[src/rtl/enc_pkg.sv]
// Shared definitions for the quadrature encoder: Gray positions, move classification
// and the phase count that makes up one full detent.
package enc_pkg;

    typedef enum logic [1:0] {
        GRAY_DETENT = 2'b00,
        GRAY_Q1     = 2'b10,
        GRAY_Q2     = 2'b11,
        GRAY_Q3     = 2'b01
    } gray_t;

    typedef enum logic [1:0] {
        MOVE_NONE,
        MOVE_CW,
        MOVE_CCW,
        MOVE_ILLEGAL
    } move_t;

    localparam int PHASE_FULL = 4;

    // Position of a Gray code along the clockwise cycle 00->10->11->01.
    function automatic logic [1:0] gray_pos(input logic [1:0] g);
        case (g)
            GRAY_DETENT: gray_pos = 2'd0;
            GRAY_Q1:     gray_pos = 2'd1;
            GRAY_Q2:     gray_pos = 2'd2;
            default:     gray_pos = 2'd3;
        endcase
    endfunction

    function automatic move_t cw_move(input logic [1:0] prev, input logic [1:0] cur);
        logic [1:0] d;
        d = gray_pos(cur) - gray_pos(prev);
        case (d)
            2'd0:    cw_move = MOVE_NONE;
            2'd1:    cw_move = MOVE_CW;
            2'd3:    cw_move = MOVE_CCW;
            default: cw_move = MOVE_ILLEGAL;
        endcase
    endfunction

endpackage

[src/rtl/quad_phase.sv]
// Tracks the previous {a,b} sample and the signed phase within a detent; emits
// combinational step_cw / step_ccw / illegal pulses for the current cycle.
module quad_phase
    import enc_pkg::*;
(
    input  logic clk,
    input  logic reset,
    input  logic a,
    input  logic b,
    output logic step_cw,
    output logic step_ccw,
    output logic illegal
);

    localparam logic signed [3:0] PHASE_POS = 4'(PHASE_FULL);
    localparam logic signed [3:0] PHASE_NEG = -PHASE_POS;

    logic [1:0]        prev_ab;
    logic              primed;
    logic signed [3:0] phase;
    logic signed [3:0] phase_next;
    logic [1:0]        cur_ab;
    move_t             move;

    assign cur_ab = {a, b};

    always_comb begin
        move       = primed ? cw_move(prev_ab, cur_ab) : MOVE_NONE;
        phase_next = phase;
        step_cw    = 1'b0;
        step_ccw   = 1'b0;
        illegal    = 1'b0;
        case (move)
            MOVE_CW:      phase_next = phase + 4'sd1;
            MOVE_CCW:     phase_next = phase - 4'sd1;
            MOVE_ILLEGAL: begin
                illegal    = 1'b1;
                phase_next = 4'sd0;
            end
            default: ;
        endcase
        // Arriving at the detent settles the detent: only a full +/-4 counts.
        if ((move == MOVE_CW || move == MOVE_CCW) && cur_ab == GRAY_DETENT) begin
            step_cw    = (phase_next == PHASE_POS);
            step_ccw   = (phase_next == PHASE_NEG);
            phase_next = 4'sd0;
        end
    end

    always_ff @(posedge clk) begin
        if (reset) begin
            prev_ab <= 2'b00;
            primed  <= 1'b0;
            phase   <= 4'sd0;
        end else begin
            prev_ab <= cur_ab;
            primed  <= 1'b1;
            phase   <= phase_next;
        end
    end

endmodule

[src/rtl/quad_encoder.sv]
// Rotary-encoder setpoint counter with wrap or saturate arithmetic.
// Optional acceleration of repeated same-direction detents when ENC_ACCEL_EN is defined.
module quad_encoder
    import enc_pkg::*;
#(
    parameter int WIDTH        = 8,
    parameter int INIT         = 0,
    parameter int WRAP         = 1,
    parameter int ACCEL_WINDOW = 1000,
    parameter int ACCEL_STEP   = 4
)(
    input  logic             clk,
    input  logic             reset,
    input  logic             a,
    input  logic             b,
    output logic [WIDTH-1:0] value,
    output logic             step,
    output logic             dir,
    output logic             err
);

    logic             step_cw;
    logic             step_ccw;
    logic             illegal;
    logic             moved;
    logic [WIDTH:0]   step_mag;
    logic [WIDTH-1:0] value_next;

    quad_phase u_phase (
        .clk      (clk),
        .reset    (reset),
        .a        (a),
        .b        (b),
        .step_cw  (step_cw),
        .step_ccw (step_ccw),
        .illegal  (illegal)
    );

    assign moved = step_cw | step_ccw;

    function automatic logic [WIDTH-1:0] add_step(input logic [WIDTH-1:0] v, input logic [WIDTH:0] m);
        logic [WIDTH:0] s;
        s = {1'b0, v} + m;
        if (WRAP == 0 && s[WIDTH]) return '1;
        return s[WIDTH-1:0];
    endfunction

    function automatic logic [WIDTH-1:0] sub_step(input logic [WIDTH-1:0] v, input logic [WIDTH:0] m);
        logic [WIDTH:0] s;
        s = {1'b0, v} - m;
        if (WRAP == 0 && s[WIDTH]) return '0;
        return s[WIDTH-1:0];
    endfunction

`ifdef ENC_ACCEL_EN
    localparam int GAP_W = (ACCEL_WINDOW < 1) ? 1 : $clog2(ACCEL_WINDOW + 1);
    logic [GAP_W-1:0] gap;

    // Cycles since the last step, parked at the window so the first step is never fast.
    always_ff @(posedge clk) begin
        if (reset)
            gap <= GAP_W'(ACCEL_WINDOW);
        else if (moved)
            gap <= '0;
        else if (gap != GAP_W'(ACCEL_WINDOW))
            gap <= gap + 1'b1;
    end
`else
    logic accel_params_unused;
    assign accel_params_unused = ^{ACCEL_WINDOW, ACCEL_STEP};
`endif

    always_comb begin
        step_mag = (WIDTH+1)'(1);
`ifdef ENC_ACCEL_EN
        if (gap < GAP_W'(ACCEL_WINDOW) && step_cw == dir)
            step_mag = (WIDTH+1)'(ACCEL_STEP);
`endif
        value_next = step_cw ? add_step(value, step_mag) : sub_step(value, step_mag);
    end

    always_ff @(posedge clk) begin
        if (reset) begin
            value <= WIDTH'(INIT);
            step  <= 1'b0;
            dir   <= 1'b0;
            err   <= 1'b0;
        end else begin
            step <= moved;
            err  <= illegal;
            if (moved) begin
                value <= value_next;
                dir   <= step_cw;
            end
        end
    end

endmodule

[config.mk]
export PLATFORM = ihp-sg13g2
export DESIGN_NAME = quad_encoder
export DESIGN_NICKNAME = d
export VERILOG_FILES = /design/src/rtl/enc_pkg.sv /design/src/rtl/quad_phase.sv /design/src/rtl/quad_encoder.sv
export SDC_FILE = /design/constraint.sdc
export NUM_CORES = 1
export LEC_CHECK = 0
export BUFFER_PORTS_ARGS = -buffer_cell sg13g2_buf_2
export CAP_MARGIN = 20
export CELL_PAD_IN_SITES_DETAIL_PLACEMENT = 0
export CELL_PAD_IN_SITES_GLOBAL_PLACEMENT = 2
export CORE_UTILIZATION = 38
export DETAILED_ROUTE_END_ITERATION = 8
export PLACE_DENSITY = 0.78
export SLEW_MARGIN = 30
export SYNTH_ARGS = -nofsm -noshare
export SYNTH_HDL_FRONTEND = slang
export SYNTH_HIERARCHICAL = 1
export SYNTH_SLANG_ARGS = --single-unit
[constraint.sdc]
create_clock -name clk -period 1.9 [get_ports clk]
set_input_delay 0.19 -clock clk [delete_from_list [all_inputs] [get_ports clk]]
set_output_delay 0.19 -clock clk [all_outputs]
set_load 0.01 [all_outputs]
==> metrics.log, run 1 <==
INFO  metric residual_antenna_violating_net_count_after_detailed_routing = 0
INFO  metric place_congestion = approximately 0.45
INFO  metric clock.fmax = between 500 and 600 MHz
INFO  metric ctsLongestPathBuffers = 2
INFO  metric synth.avg_cell_area = ~16 sq um
INFO  metric dieArea = 11800 sq um
INFO  metric postCtsResizedCells = 0
INFO  metric dp.final_hpwl = between 2 and 3 mm
INFO  metric max-cap-violations = 0
INFO  metric post-synth-top-count-cell = dfrbpq_1
INFO  metric layout.nets = 176
INFO  metric post_route_minimum_period = between 1.5 and 2 ns
INFO  metric setup.worst_path.class = flip-flop to flip-flop
INFO  metric route.detailed.vias_per_inst = 5.53
INFO  metric drc = 0
INFO  metric tritoncts = done
INFO  metric worstReg2RegStart = u_phase/prev_ab[0]$_SDFF_PP0_
INFO  metric synth_largest_type_area_fraction = 0.429
INFO  metric timing.hold.worst_path_depth = 2
INFO  metric cts.reportedPaths.clkPinSlew = approximately 0.04 ns
INFO  metric finalCritPeriodShare = 0.896
INFO  metric netSwitchingPower = about 0.15 mW
INFO  metric grt_first_pass_wirelength = about 5.8 mm
INFO  metric synth_seq_cells = 18
INFO  metric yosys-top-cells-count = dfrbpq_1, nor2_1, o21ai_1
INFO  metric power.share.switching = 0.180
INFO  metric ioPinCount = 15
INFO  metric rsz0062_at_grt = false
INFO  metric number_of_buffers_added_for_setup_after_cts = 0
INFO  metric yosys-top-cells-area = dfrbpq_1, nor2_1, o21ai_1
INFO  metric std_cell_rows = 19
INFO  metric insertedDiodeCount = 0
INFO  metric cell_internal_pwr = 0.663 mW
INFO  metric status = finished clean
INFO  metric floorplan.tapcells = 0
INFO  metric ctsHoldBuffers = 0
INFO  metric mapped_area = 2060 sq um
INFO  metric syn_inst = between 100 and 150
INFO  metric power_density = between 300 and 400 nW/um^2
INFO  metric timing.final.setup_violations = 0
INFO  metric drv_fanout = 0
INFO  metric critPathMaxFanout = 6
INFO  metric layout-drive-gt1-share = 0.186
INFO  metric drt_pass1_iterations = 4
INFO  metric worst-r2r-cell-count = 10
INFO  metric seq_power_share = 0.669
INFO  metric metal3RoutedLength = approximately 1.2 mm
INFO  metric comb_power_share = 0.097
INFO  metric starting_density_of_the_core = 0.392
INFO  metric hold_path_class = input port to flip-flop
INFO  metric layout-area-overhead-vs-synth = 15.4%
INFO  metric drv_slew = 0
INFO  metric setup_total_negative_slack = 0 ns
INFO  metric ctsRootBufferMaster = buf_4
INFO  metric synth_top_cell_by_area = dfrbpq_1
INFO  metric grt_remaining_overflow = 0
INFO  metric wl_per_cell = around 19 microns
INFO  metric cts_inserted_buffers = 5
INFO  metric die_width = 109 microns
INFO  metric arrival = about 1.8 ns
INFO  metric insertion_delay = 0.19 ns
INFO  metric worst-r2r-setup-slack = 0.20 ns
INFO  metric setup_skew_after_layout = about 0.0026 ns
INFO  metric layout.core_utilization = 0.453
INFO  metric min-delay-start = a
INFO  metric synth.lib_cells_used.distinct = 33
INFO  metric worstSetupStartpointType = flip-flop
INFO  metric grt_antenna_before_repair = 0
INFO  metric worst_hold_slack = around 0.18 ns
INFO  metric wl_metal4 = about 46 microns
INFO  metric ys.flop_type = dfrbpq_1
INFO  metric grt_max_degree = 9
INFO  metric detailedRoute.firstIterationViolations = 60
INFO  metric placed_cells = roughly 170
INFO  metric fill_cells = between 300 and 400
INFO  metric ir_drop = 4.07 mV
INFO  metric number_of_global_route_vias_before_repair = approximately 1000
INFO  metric floorplan.die.height = ~110 microns
INFO  metric worst_flop_to_flop_path_endpoint = value[6]$_SDFFE_PP0P_
INFO  metric floorplan.core_area = about 5200 sq um
INFO  metric post_layout_nonfiller_instances = around 170
INFO  metric required = approximately 2 ns
INFO  metric worst_slew_margin_rel = 0.918
INFO  metric worst_case_hold_path_end_point = u_phase/prev_ab[1]$_SDFF_PP0_
INFO  metric grt.total_usage = 0.0429
INFO  metric total_leakage_power = between 150 and 200 nW
INFO  metric wl_metal2 = between 1.5 and 2 mm
INFO  metric hold_viol = 0
INFO  metric finalPower = approximately 0.81 mW
INFO  metric htree_levels = 2
INFO  metric synth_sequential_area_ratio = 0.429
INFO  metric clock_sinks = 18
INFO  metric dr_total_vias = between 900 and 1000
INFO  metric share_of_power_burned_in_the_clock_network = 0.234
INFO  metric synthesis.yosys.warnings = 4
INFO  metric wire_length_reported_by_the_detailed_router = 3.25 mm
INFO  metric timing_worst_slew_pin_value = between 0.2 and 0.25 ns
INFO  metric endpoint_kind = flip-flop
INFO  metric port-buffer-count = 14
## cell type report
type                            count  area [sq um]  area share
Clock buffer                        5          72.6      0.0306
Clock inverter                      2          10.9     0.00459
Inverter                            7          38.1      0.0161
Multi-Input combinational cell     99          1050       0.441
Sequential cell                    18           882       0.372
Tie cell                           18           131      0.0551
Timing Repair Buffer               23           192      0.0811
## through the flow
step	cell area, sq um	setup WS, ns
after floorplan	2170	0.163
after global placement	2290	0.118
after detailed placement	2290	0.0833
after CTS	2370	0.180
after global routing	2370	0.0173
final	2370	0.198
## sequential cells by signal, summed over array words and instances (netlist names)
signal / flops
u_phase/primed: 1
err: 1
u_phase/prev_ab: 2
dir: 1
value: 8
step: 1
u_phase/phase: 4
## routing by layer
metal	up-vias	share of wire	GRT usage
Metal1	524	-	-
Metal2	417	0.61	0.126
Metal3	11	0.37	0.0552
Metal4	0	0.014	0
Metal5	-	0	0
## worst max path at each step
stage,startpoint,to,slack [ns],cells past startpoint
after floorplan,b,value[6]$_SDFFE_PP0P_,0.16,11
after global placement,b,value[6]$_SDFFE_PP0P_,0.12,11
after detailed placement,b,value[6]$_SDFFE_PP0P_,0.08,11
after CTS,u_phase/prev_ab[0]$_SDFF_PP0_,value[6]$_SDFFE_PP0P_,0.18,10
after global routing,u_phase/prev_ab[0]$_SDFF_PP0_,value[6]$_SDFFE_PP0P_,0.02,10
final,u_phase/prev_ab[0]$_SDFF_PP0_,value[6]$_SDFFE_PP0P_,0.20,10
## placed cells by master (no fill, tap or decap), types with 2 or more instances in the layout
cell | netlist | layout
a22oi_1 | 3 | 3
or2_2 | 2 | 2
a21oi_2 | 5 | 5
nand2b_2 | 2 | 2
nor2_1 | 17 | 17
inv_1 | 7 | 9
buf_2 | 0 | 14
or3_1 | 2 | 2
nor3_1 | 7 | 7
or2_1 | 2 | 2
nand4_1 | 2 | 2
dfrbpq_1 | 18 | 18
and3_1 | 4 | 4
nand2b_1 | 4 | 4
buf_4 | 2 | 5
a21oi_1 | 3 | 3
nor2b_1 | 6 | 6
and2_1 | 5 | 5
nand2_1 | 6 | 6
o21ai_1 | 9 | 9
mux2_1 | 4 | 4
xnor2_1 | 3 | 3
xor2_1 | 2 | 2
a221oi_1 | 2 | 2
nor4_1 | 2 | 2
buf_1 | 0 | 9
tiehi | 2 | 18
## logic make-up after synthesis
logic type,Yosys count,share of synthesized area
XOR/XNOR,5,0.0353
buffers and inverters,11,0.0556
flip-flops,18,0.429
other,2,0.00706
multiplexers,4,0.0353
AND/OR/NAND/NOR,68,0.320
AO/OA/AOI/OAI,22,0.118
## power by group through the flow
stage               registers [mW]  logic (mW)  clock network [mW]
floorplan                    0.544      0.0678                   0
detailed placement           0.547      0.0777                   0
global placement             0.547      0.0771                   0
CTS                          0.541      0.0782               0.197
finish                       0.541      0.0783               0.189
global route                 0.543      0.0898               0.215
## worst max-delay path, cell delays in order (launching register included)
cell and delay (ns):
dfrbpq_1 0.19, nand2b_1 0.13, a21oi_2 0.10, nor2_2 0.08, o21ai_1 0.13, xor2_1 0.17
and2_1 0.15, nand2b_1 0.12, nor4_2 0.21, mux2_1 0.16, mux2_1 0.15
Note: power is estimated with default switching activity, not from simulation.
==> inputs of run 2 (changes only) <==
MAX_ROUTING_LAYER = Metal4   (was unset)
PLACE_DENSITY = 0.91   (was 0.78)
==> run 2 against run 1 <==
Effect of this change: sequential power barely moved; critical path depth unchanged; count of clock-buffer cells in the layout stayed put; power up 0.71%; sequential share of layout area decreased by 0.23 points; critical endpoint unchanged; largest power group unchanged.
==> metrics.log, run 2 (synthesis gave the netlist of run 1 again) <==
INFO  metric status = finished clean
INFO  metric detailedRoute.firstIterationViolations = 97 (+62%)
INFO  metric layout.core_utilization = 0.455 (+0.00277)
INFO  metric postPlaceCellArea = 2300 sq um (+0.32%)
INFO  metric ctsRootBufferMaster = buf_4
INFO  metric required = 1.97 ns (about the same)
INFO  metric grt_max_degree = 9 (unchanged)
INFO  metric ir_drop = 3.13 mV (-23%)
INFO  metric timing_worst_slew_pin_value = 0.218 ns (+0.0111 ns)
INFO  metric max-cap-violations = 0 (unchanged)
INFO  metric crit_top_cell = mux2_1
INFO  metric grt_first_pass_wirelength = 5.64 mm (-2.6%)
INFO  metric floorplan.tapcells = 0 (unchanged)
INFO  metric hold_viol = 0 (unchanged)
INFO  metric critPathMaxFanout = 6 (unchanged)
INFO  metric final-seq-area = 882 sq um (unchanged)
INFO  metric place_congestion = 0.574 (+26%)
INFO  metric dr_total_vias = 967 (+1.6%)
INFO  metric drc = 0 (unchanged)
INFO  metric finalPower = 0.814 mW (+0.71%)
INFO  metric wl_metal2 = 1.79 mm (-9.8%)
INFO  metric total_leakage_power = 183 nW (-0.95%)
INFO  metric most-common-layout-cells = dfrbpq_1, tiehi, nor2_1, buf_2, buf_1
INFO  metric die_width = 109 microns (unchanged)
INFO  metric power_density = 341 nW/um^2 (about the same)
INFO  metric ioPinCount = 15 (unchanged)
INFO  metric dieArea = 11800 sq um (unchanged)
INFO  metric setup_skew_after_layout = 0.00489 ns (+0.00227 ns)
INFO  metric wire_length_reported_by_the_detailed_router = 3.23 mm (-0.65%)
INFO  metric starting_density_of_the_core = 0.392 (unchanged)
INFO  metric multi_input_area = 1050 sq um (unchanged)
INFO  metric route.detailed.vias_per_inst = 5.56 (+0.41%)
INFO  metric critical_path_cell_by_cell = nand2b_1 > a21oi_2 > nor2_2 > o21ai_1 > xor2_1 > nor2b_1 > or2_2 > nor4_2 > mux2_1 > mux2_1
INFO  metric drv_fanout = 0 (unchanged)
INFO  metric floorplan.die.height = 109 microns (unchanged)
INFO  metric layout.nets = 178 (+1.1%)
INFO  metric layout-area-overhead-vs-synth = 16.1%
INFO  metric fill_cells = 344 (+2.4%)
INFO  metric clock_sinks = 18 (unchanged)
INFO  metric cp_max_delay_cell = nor4_2
INFO  metric wl_metal4 = 88 microns (+91%)
INFO  metric cpPeakStageDelay = 0.22 ns (about the same)
INFO  metric insertion_delay = 0.19 ns (about the same)
INFO  metric std_cell_rows = 19 (unchanged)
INFO  metric largest_register_ffs = 8 (unchanged)
INFO  metric worst_hold_slack = 0.166 ns (-0.0142 ns)
INFO  metric insertedDiodeCount = 0 (unchanged)
INFO  metric number_of_global_route_vias_before_repair = 971 (-3.2%)
INFO  metric placed_cells = 166 (+0.61%)
INFO  metric min-delay-start = reset
INFO  metric largest-register = value
INFO  metric floorplan.core_area = 5240 sq um (unchanged)
INFO  metric htree_levels = 2 (unchanged)
INFO  metric layout-drive-gt1-share = 0.184 (-0.00214)
INFO  metric worst_slew_margin_rel = 0.913 (-0.00441)
INFO  metric tritoncts = done
INFO  metric cts.reportedPaths.clkPinSlew = 0.04 ns (about the same)
INFO  metric timing.final.setup_violations = 0 (unchanged)
INFO  metric worstReg2RegStart = u_phase/prev_ab[0]$_SDFF_PP0_
INFO  metric design_area = 2390 sq um (+0.61%)
INFO  metric port-buffer-count = 14 (unchanged)
INFO  metric metal3RoutedLength = 1.35 mm (+11%)
INFO  metric cts_inserted_buffers = 5 (unchanged)
INFO  metric post_layout_nonfiller_instances = 174 (+1.2%)
INFO  metric maxUsedRoutingLayer = Metal4
INFO  metric clock.fmax = 583 MHz (-0.79%)
INFO  metric setup.worst_path.class = flip-flop to flip-flop
INFO  metric worstSetupStartpointType = flip-flop
INFO  metric hold_path_class = input port to flip-flop
INFO  metric drv_slew = 0 (unchanged)
INFO  metric arrival = 1.79 ns (about the same)
INFO  metric largestRegisters = value (8), u_phase/phase (4), u_phase/prev_ab (2)
INFO  metric grt.total_usage = 0.0584 (+0.0155)
INFO  metric ctsLongestPathBuffers = 2 (unchanged)
INFO  metric setup_total_negative_slack = 0 ns (unchanged)
INFO  metric residual_antenna_violating_net_count_after_detailed_routing = 0 (unchanged)
INFO  metric setup_ws = 0.185 ns (-0.0135 ns)
INFO  metric dp.final_hpwl = 2.53 mm (-0.93%)
INFO  metric grt_remaining_overflow = 0 (unchanged)
INFO  metric finalCritPeriodShare = 0.903 (+0.00711)
INFO  metric drt_pass1_iterations = 4 (unchanged)
INFO  metric pre_cts_ws = 0.0830 ns (-0.000341 ns)
INFO  metric ctsHoldBuffers = 0 (unchanged)
INFO  metric wl_per_cell = 18.5 microns (-1.8%)
INFO  metric rsz0062_at_grt = false
INFO  metric post_route_minimum_period = 1.72 ns (+0.0135 ns)
INFO  metric grt_antenna_before_repair = 0 (unchanged)
INFO  metric endpoint_kind = flip-flop
INFO  metric timing.critical_path.from = u_phase/prev_ab[0]$_SDFF_PP0_
run 2: area by class of cell:
| class | instances | share of cell area |
|---|---|---|
| Clock buffer | 5 | 0.0304 |
| Clock inverter | 2 | 0.00456 |
| Inverter | 7 | 0.0160 |
| Multi-Input combinational cell | 99 | 0.438 |
| Sequential cell | 18 | 0.370 |
| Tie cell | 18 | 0.0548 |
| Timing Repair Buffer | 25 | 0.0867 |
run 2: path summary, 6_finish.rpt:
path                                       to  slack, ns  cells after the start
setup / recovery        value[6]$_SDFFE_PP0P_       0.18                     10
hold / removal    u_phase/phase[2]$_SDFF_PP0_       0.17                      2
setup reg to reg        value[6]$_SDFFE_PP0P_       0.18                     10
hold reg to reg              dir$_SDFFE_PP0P_       0.31                      2
run 2: per-layer routing:
layer,global-route usage,vias to the layer above
Metal5,-,-
Metal4,0,0
Metal3,0.0635,20
Metal2,0.110,418
Metal1,-,529
run 2: what timing repair did:
action | CTS | global route
resized for setup | 0 | 0
endpoints found under the hold margin | 0 | 0
setup endpoints to repair | 0 | 1
setup buffers | 0 | 1
run 2: power by group:
group / switching, mW / total [mW] / internal [mW]
Sequential: 0.0109 / 0.543 / 0.532
Combinational: 0.0470 / 0.0801 / 0.0332
Clock: 0.0917 / 0.192 / 0.0999
run 2: worst max-delay path: cells and delay by family, from the launching register on:
kind / cells / cell delay, ns
muxes: 2 / 0.31
DFF: 1 / 0.19
xor gates and xnor gates: 1 / 0.17
and+or+nand+nor: 5 / 0.69
AOI/OAI and AO/OA: 2 / 0.23
==> inputs of run 3 (changes only) <==
SYNTH_HIERARCHICAL = unset   (was 1)
==> run 3 against run 2 <==
Effect of this change: cell count rose by 5.2%; hold slack improved by 0.028 ns; non-clock buffer count fell by 4; utilization rose by 0.11 points; power rose by 4.6%; synthesized cell count rose by 12%; register-to-register slack improved by 0.24 ns; global-route usage rose by 0.24 points; largest cell class unchanged; largest power group unchanged; highest routed layer unchanged.
==> metrics.log, run 3 <==
INFO  metric status = finished clean
INFO  metric clock_sinks = 18 (unchanged)
INFO  metric port-buffer-count = 14 (unchanged)
INFO  metric worst-r2r-setup-slack = 0.42 ns (+0.24 ns)
INFO  metric worst-r2r-cell-count = 9 (-1)
INFO  metric post_route_minimum_period = 1.49 ns (-0.222 ns)
INFO  metric ir_drop = 2.22 mV (-29%)
INFO  metric grt_max_degree = 9 (unchanged)
INFO  metric die_width = 112 microns (+3.0%)
INFO  metric drv_fanout = 0 (unchanged)
INFO  metric timing.critical_path.from = a
INFO  metric number_of_buffers_added_for_setup_after_cts = 0 (unchanged)
INFO  metric layout_commonest_cell = nor2_1
INFO  metric synth_seq_cells = 18 (unchanged)
INFO  metric fill_cells = 360 (+4.7%)
INFO  metric synth_largest_type_area_fraction = 0.393 (-0.0361)
INFO  metric largest-register = value
INFO  metric std_cell_rows = 19 (unchanged)
INFO  metric setup_skew_after_layout = 0.00459 ns (-0.000298 ns)
INFO  metric floorplan.tapcells = 0 (unchanged)
INFO  metric max-cap-violations = 0 (unchanged)
INFO  metric timing.final.setup_violations = 0 (unchanged)
INFO  metric min-delay-start = b
INFO  metric largest_register_ffs = 8 (unchanged)
INFO  metric synth_top_cell_by_area = dfrbpq_1
INFO  metric postPlaceCellArea = 2420 sq um (+5.4%)
INFO  metric layout.core_utilization = 0.456 (+0.00114)
INFO  metric grt_first_pass_wirelength = 6.00 mm (+6.4%)
INFO  metric yosys-top-cells-area = dfrbpq_1, mux2_1, nor2_1
INFO  metric yosys-top-cells-count = nor2_1, dfrbpq_1, mux2_1
INFO  metric place_congestion = 0.579 (+0.75%)
INFO  metric most-common-layout-cells = nor2_1, dfrbpq_1, tiehi, mux2_1, buf_2
INFO  metric number_of_global_route_vias_before_repair = 1034 (+6.5%)
INFO  metric grt_remaining_overflow = 0 (unchanged)
INFO  metric share_of_power_burned_in_the_clock_network = 0.224 (-0.011)
INFO  metric grt_antenna_before_repair = 0 (unchanged)
INFO  metric multi_input_area = 1190 sq um (+14%)
INFO  metric cell_internal_pwr = 0.691 mW (+4.0%)
INFO  metric detailedRoute.firstIterationViolations = 34 (-65%)
INFO  metric floorplan.die.height = 112 microns (+3.0%)
INFO  metric design_area = 2500 sq um (+4.9%)
INFO  metric comb_power_share = 0.140 (+0.042)
INFO  metric synth.lib_cells_used.distinct = 30 (-9.1%)
INFO  metric dp.final_hpwl = 2.68 mm (+5.9%)
INFO  metric arrival = 1.56 ns (-0.23 ns)
INFO  metric layout-drive-gt1-share = 0.169 (-0.0145)
INFO  metric drv_slew = 0 (unchanged)
INFO  metric drt_pass1_iterations = 4 (unchanged)
INFO  metric ioPinCount = 15 (unchanged)
INFO  metric critPathMaxFanout = 8 (+2)
INFO  metric layout-area-overhead-vs-synth = 11.5%
INFO  metric largestRegisters = value (8), u_phase.phase (4), u_phase.prev_ab (2)
INFO  metric power.share.switching = 0.188 (+0.00468)
INFO  metric residual_antenna_violating_net_count_after_detailed_routing = 0 (unchanged)
INFO  metric endpoint_kind = flip-flop
INFO  metric required = 1.97 ns (about the same)
INFO  metric dieArea = 12500 sq um (+6.2%)
INFO  metric power_density = 340 nW/um^2 (-0.30%)
INFO  metric ctsRootBufferMaster = buf_4
INFO  metric drc = 0 (unchanged)
INFO  metric synthesis.yosys.warnings = 1 (-3)
INFO  metric grt.total_usage = 0.0608 (+0.00237)
INFO  metric tritoncts = done
INFO  metric setup.worst_path.class = input port to flip-flop
INFO  metric timing.hold.worst_path_depth = 2 (unchanged)
INFO  metric wl_per_cell = 19.2 microns (+3.5%)
INFO  metric timing_worst_slew_pin_value = 0.156 ns (-0.0618 ns)
INFO  metric cts_inserted_buffers = 5 (unchanged)
INFO  metric cts.reportedPaths.clkPinSlew = 0.04 ns (about the same)
INFO  metric rsz0062_at_grt = false
INFO  metric mapped_area = 2240 sq um (+9.2%)
INFO  metric clock.fmax = 670 MHz (+15%)
INFO  metric worst_flop_to_flop_path_endpoint = value[2]$_SDFFE_PP0P_
INFO  metric seq_power_share = 0.636 (-0.030)
INFO  metric finalCritPeriodShare = 0.786 (-0.117)
INFO  metric hold_path_class = input port to flip-flop
INFO  metric dr_total_vias = 999 (+3.3%)
INFO  metric setup_total_negative_slack = 0 ns (unchanged)
INFO  metric ys.flop_type = dfrbpq_1
INFO  metric hold_viol = 0 (unchanged)
INFO  metric insertedDiodeCount = 0 (unchanged)
INFO  metric postCtsResizedCells = 0 (unchanged)
INFO  metric finalPower = 0.851 mW (+4.6%)
INFO  metric layout.nets = 187 (+5.1%)
INFO  metric final-seq-area = 882 sq um (unchanged)
INFO  metric worst_case_hold_path_end_point = u_phase.prev_ab[0]$_SDFF_PP0_
INFO  metric worstSetupStartpointType = input port
INFO  metric netSwitchingPower = 0.160 mW (+7.2%)
INFO  metric worstReg2RegStart = u_phase.prev_ab[1]$_SDFF_PP0_
INFO  metric post-synth-top-count-cell = nor2_1
INFO  metric wire_length_reported_by_the_detailed_router = 3.51 mm (+8.9%)
INFO  metric total_leakage_power = 192 nW (+4.9%)
INFO  metric floorplan.core_area = 5480 sq um (+4.6%)
INFO  metric htree_levels = 2 (unchanged)
INFO  metric insertion_delay = 0.19 ns (about the same)
INFO  metric ctsHoldBuffers = 0 (unchanged)
INFO  metric syn_inst = 145 (+12%)
INFO  metric route.detailed.vias_per_inst = 5.46 (-1.8%)
INFO  metric synth.avg_cell_area = 15.5 sq um (-2.1%)
INFO  metric worst_slew_margin_rel = 0.938 (+0.0247)
INFO  metric starting_density_of_the_core = 0.409 (+0.0172)
INFO  metric synth_sequential_area_ratio = 0.393 (-0.0361)
INFO  metric ctsLongestPathBuffers = 2 (unchanged)
[run 3: changes by cell type in the layout (fill, tap and decap cells not counted), moves of 3 or more]
| cell | previous run | this run |
|---|---|---|
| mux2_1 | 4 | 15 |
| nand2b_1 | 4 | 7 |
| xnor2_1 | 3 | 0 |
| nand2_1 | 6 | 10 |
| and3_1 | 4 | 0 |
| nor2b_1 | 6 | 12 |
| buf_1 | 11 | 6 |
| nor2_1 | 17 | 22 |
[run 3: cells by family after synthesis]
logic type	synth area share
buffers and inverters	0.0719
muxes	0.139
xor gates and xnor gates	0.00647
AOI/OAI and AO/OA	0.0687
other	0.00323
DFF	0.393
and+or+nand+nor	0.318
[run 3: through the flow]
stage,instances,worst slack [ns],hold slack [ns]
floorplan,162,0.654,0.280
global placement,176,0.251,0.353
detailed placement,176,0.229,0.354
CTS,183,0.413,0.184
global route,183,0.265,0.190
finish,183,0.406,0.194
[run 3: layout make-up]
| cell class | instances | area share |
|---|---|---|
| multi-input combinational | 113 | 0.477 |
| sequential | 18 | 0.352 |
| timing repair buffer | 21 | 0.0718 |
| tie | 18 | 0.0522 |
| clock buffer | 5 | 0.0290 |
| inverter | 6 | 0.0131 |
| clock inverter | 2 | 0.00435 |
[run 3: worst max-delay path by stage]
stage                                  to  slack (ns)  cells after the start
detailed placement  value[2]$_SDFFE_PP0P_        0.23                     11
global route        value[3]$_SDFFE_PP0P_        0.26                      8
finish              value[2]$_SDFFE_PP0P_        0.41                     11
CTS                 value[2]$_SDFFE_PP0P_        0.41                      9
global placement    value[3]$_SDFFE_PP0P_        0.25                     10
floorplan           value[7]$_SDFFE_PP0P_        0.65                      8
[run 3: metal layers]
metal   global-route usage  vias up  wire (microns)
Metal3              0.0681       12            1540
Metal4                   0        0              34
Metal5                   -        -               0
Metal1                   -      555               -
Metal2               0.112      432            1940
[run 3: power groups by stage]
stage	clock, mW	combinational (mW)	sequential (mW)
3_3_place_gp	0	0.115	0.547
3_5_place_dp	0	0.118	0.547
6_report	0.191	0.119	0.541
5_1_grt	0.217	0.131	0.543
2_1_floorplan	0	0.115	0.542
4_1_cts	0.202	0.118	0.541
[run 3: critical path: stages]
cell	delay [ns]
buf_2	0.06
buf_1	0.13
nand2b_2	0.14
a21oi_2	0.06
nor2_2	0.09
buf_1	0.18
nand4_1	0.13
nand4_1	0.08
buf_2	0.16
mux2_1	0.20
mux2_1	0.14
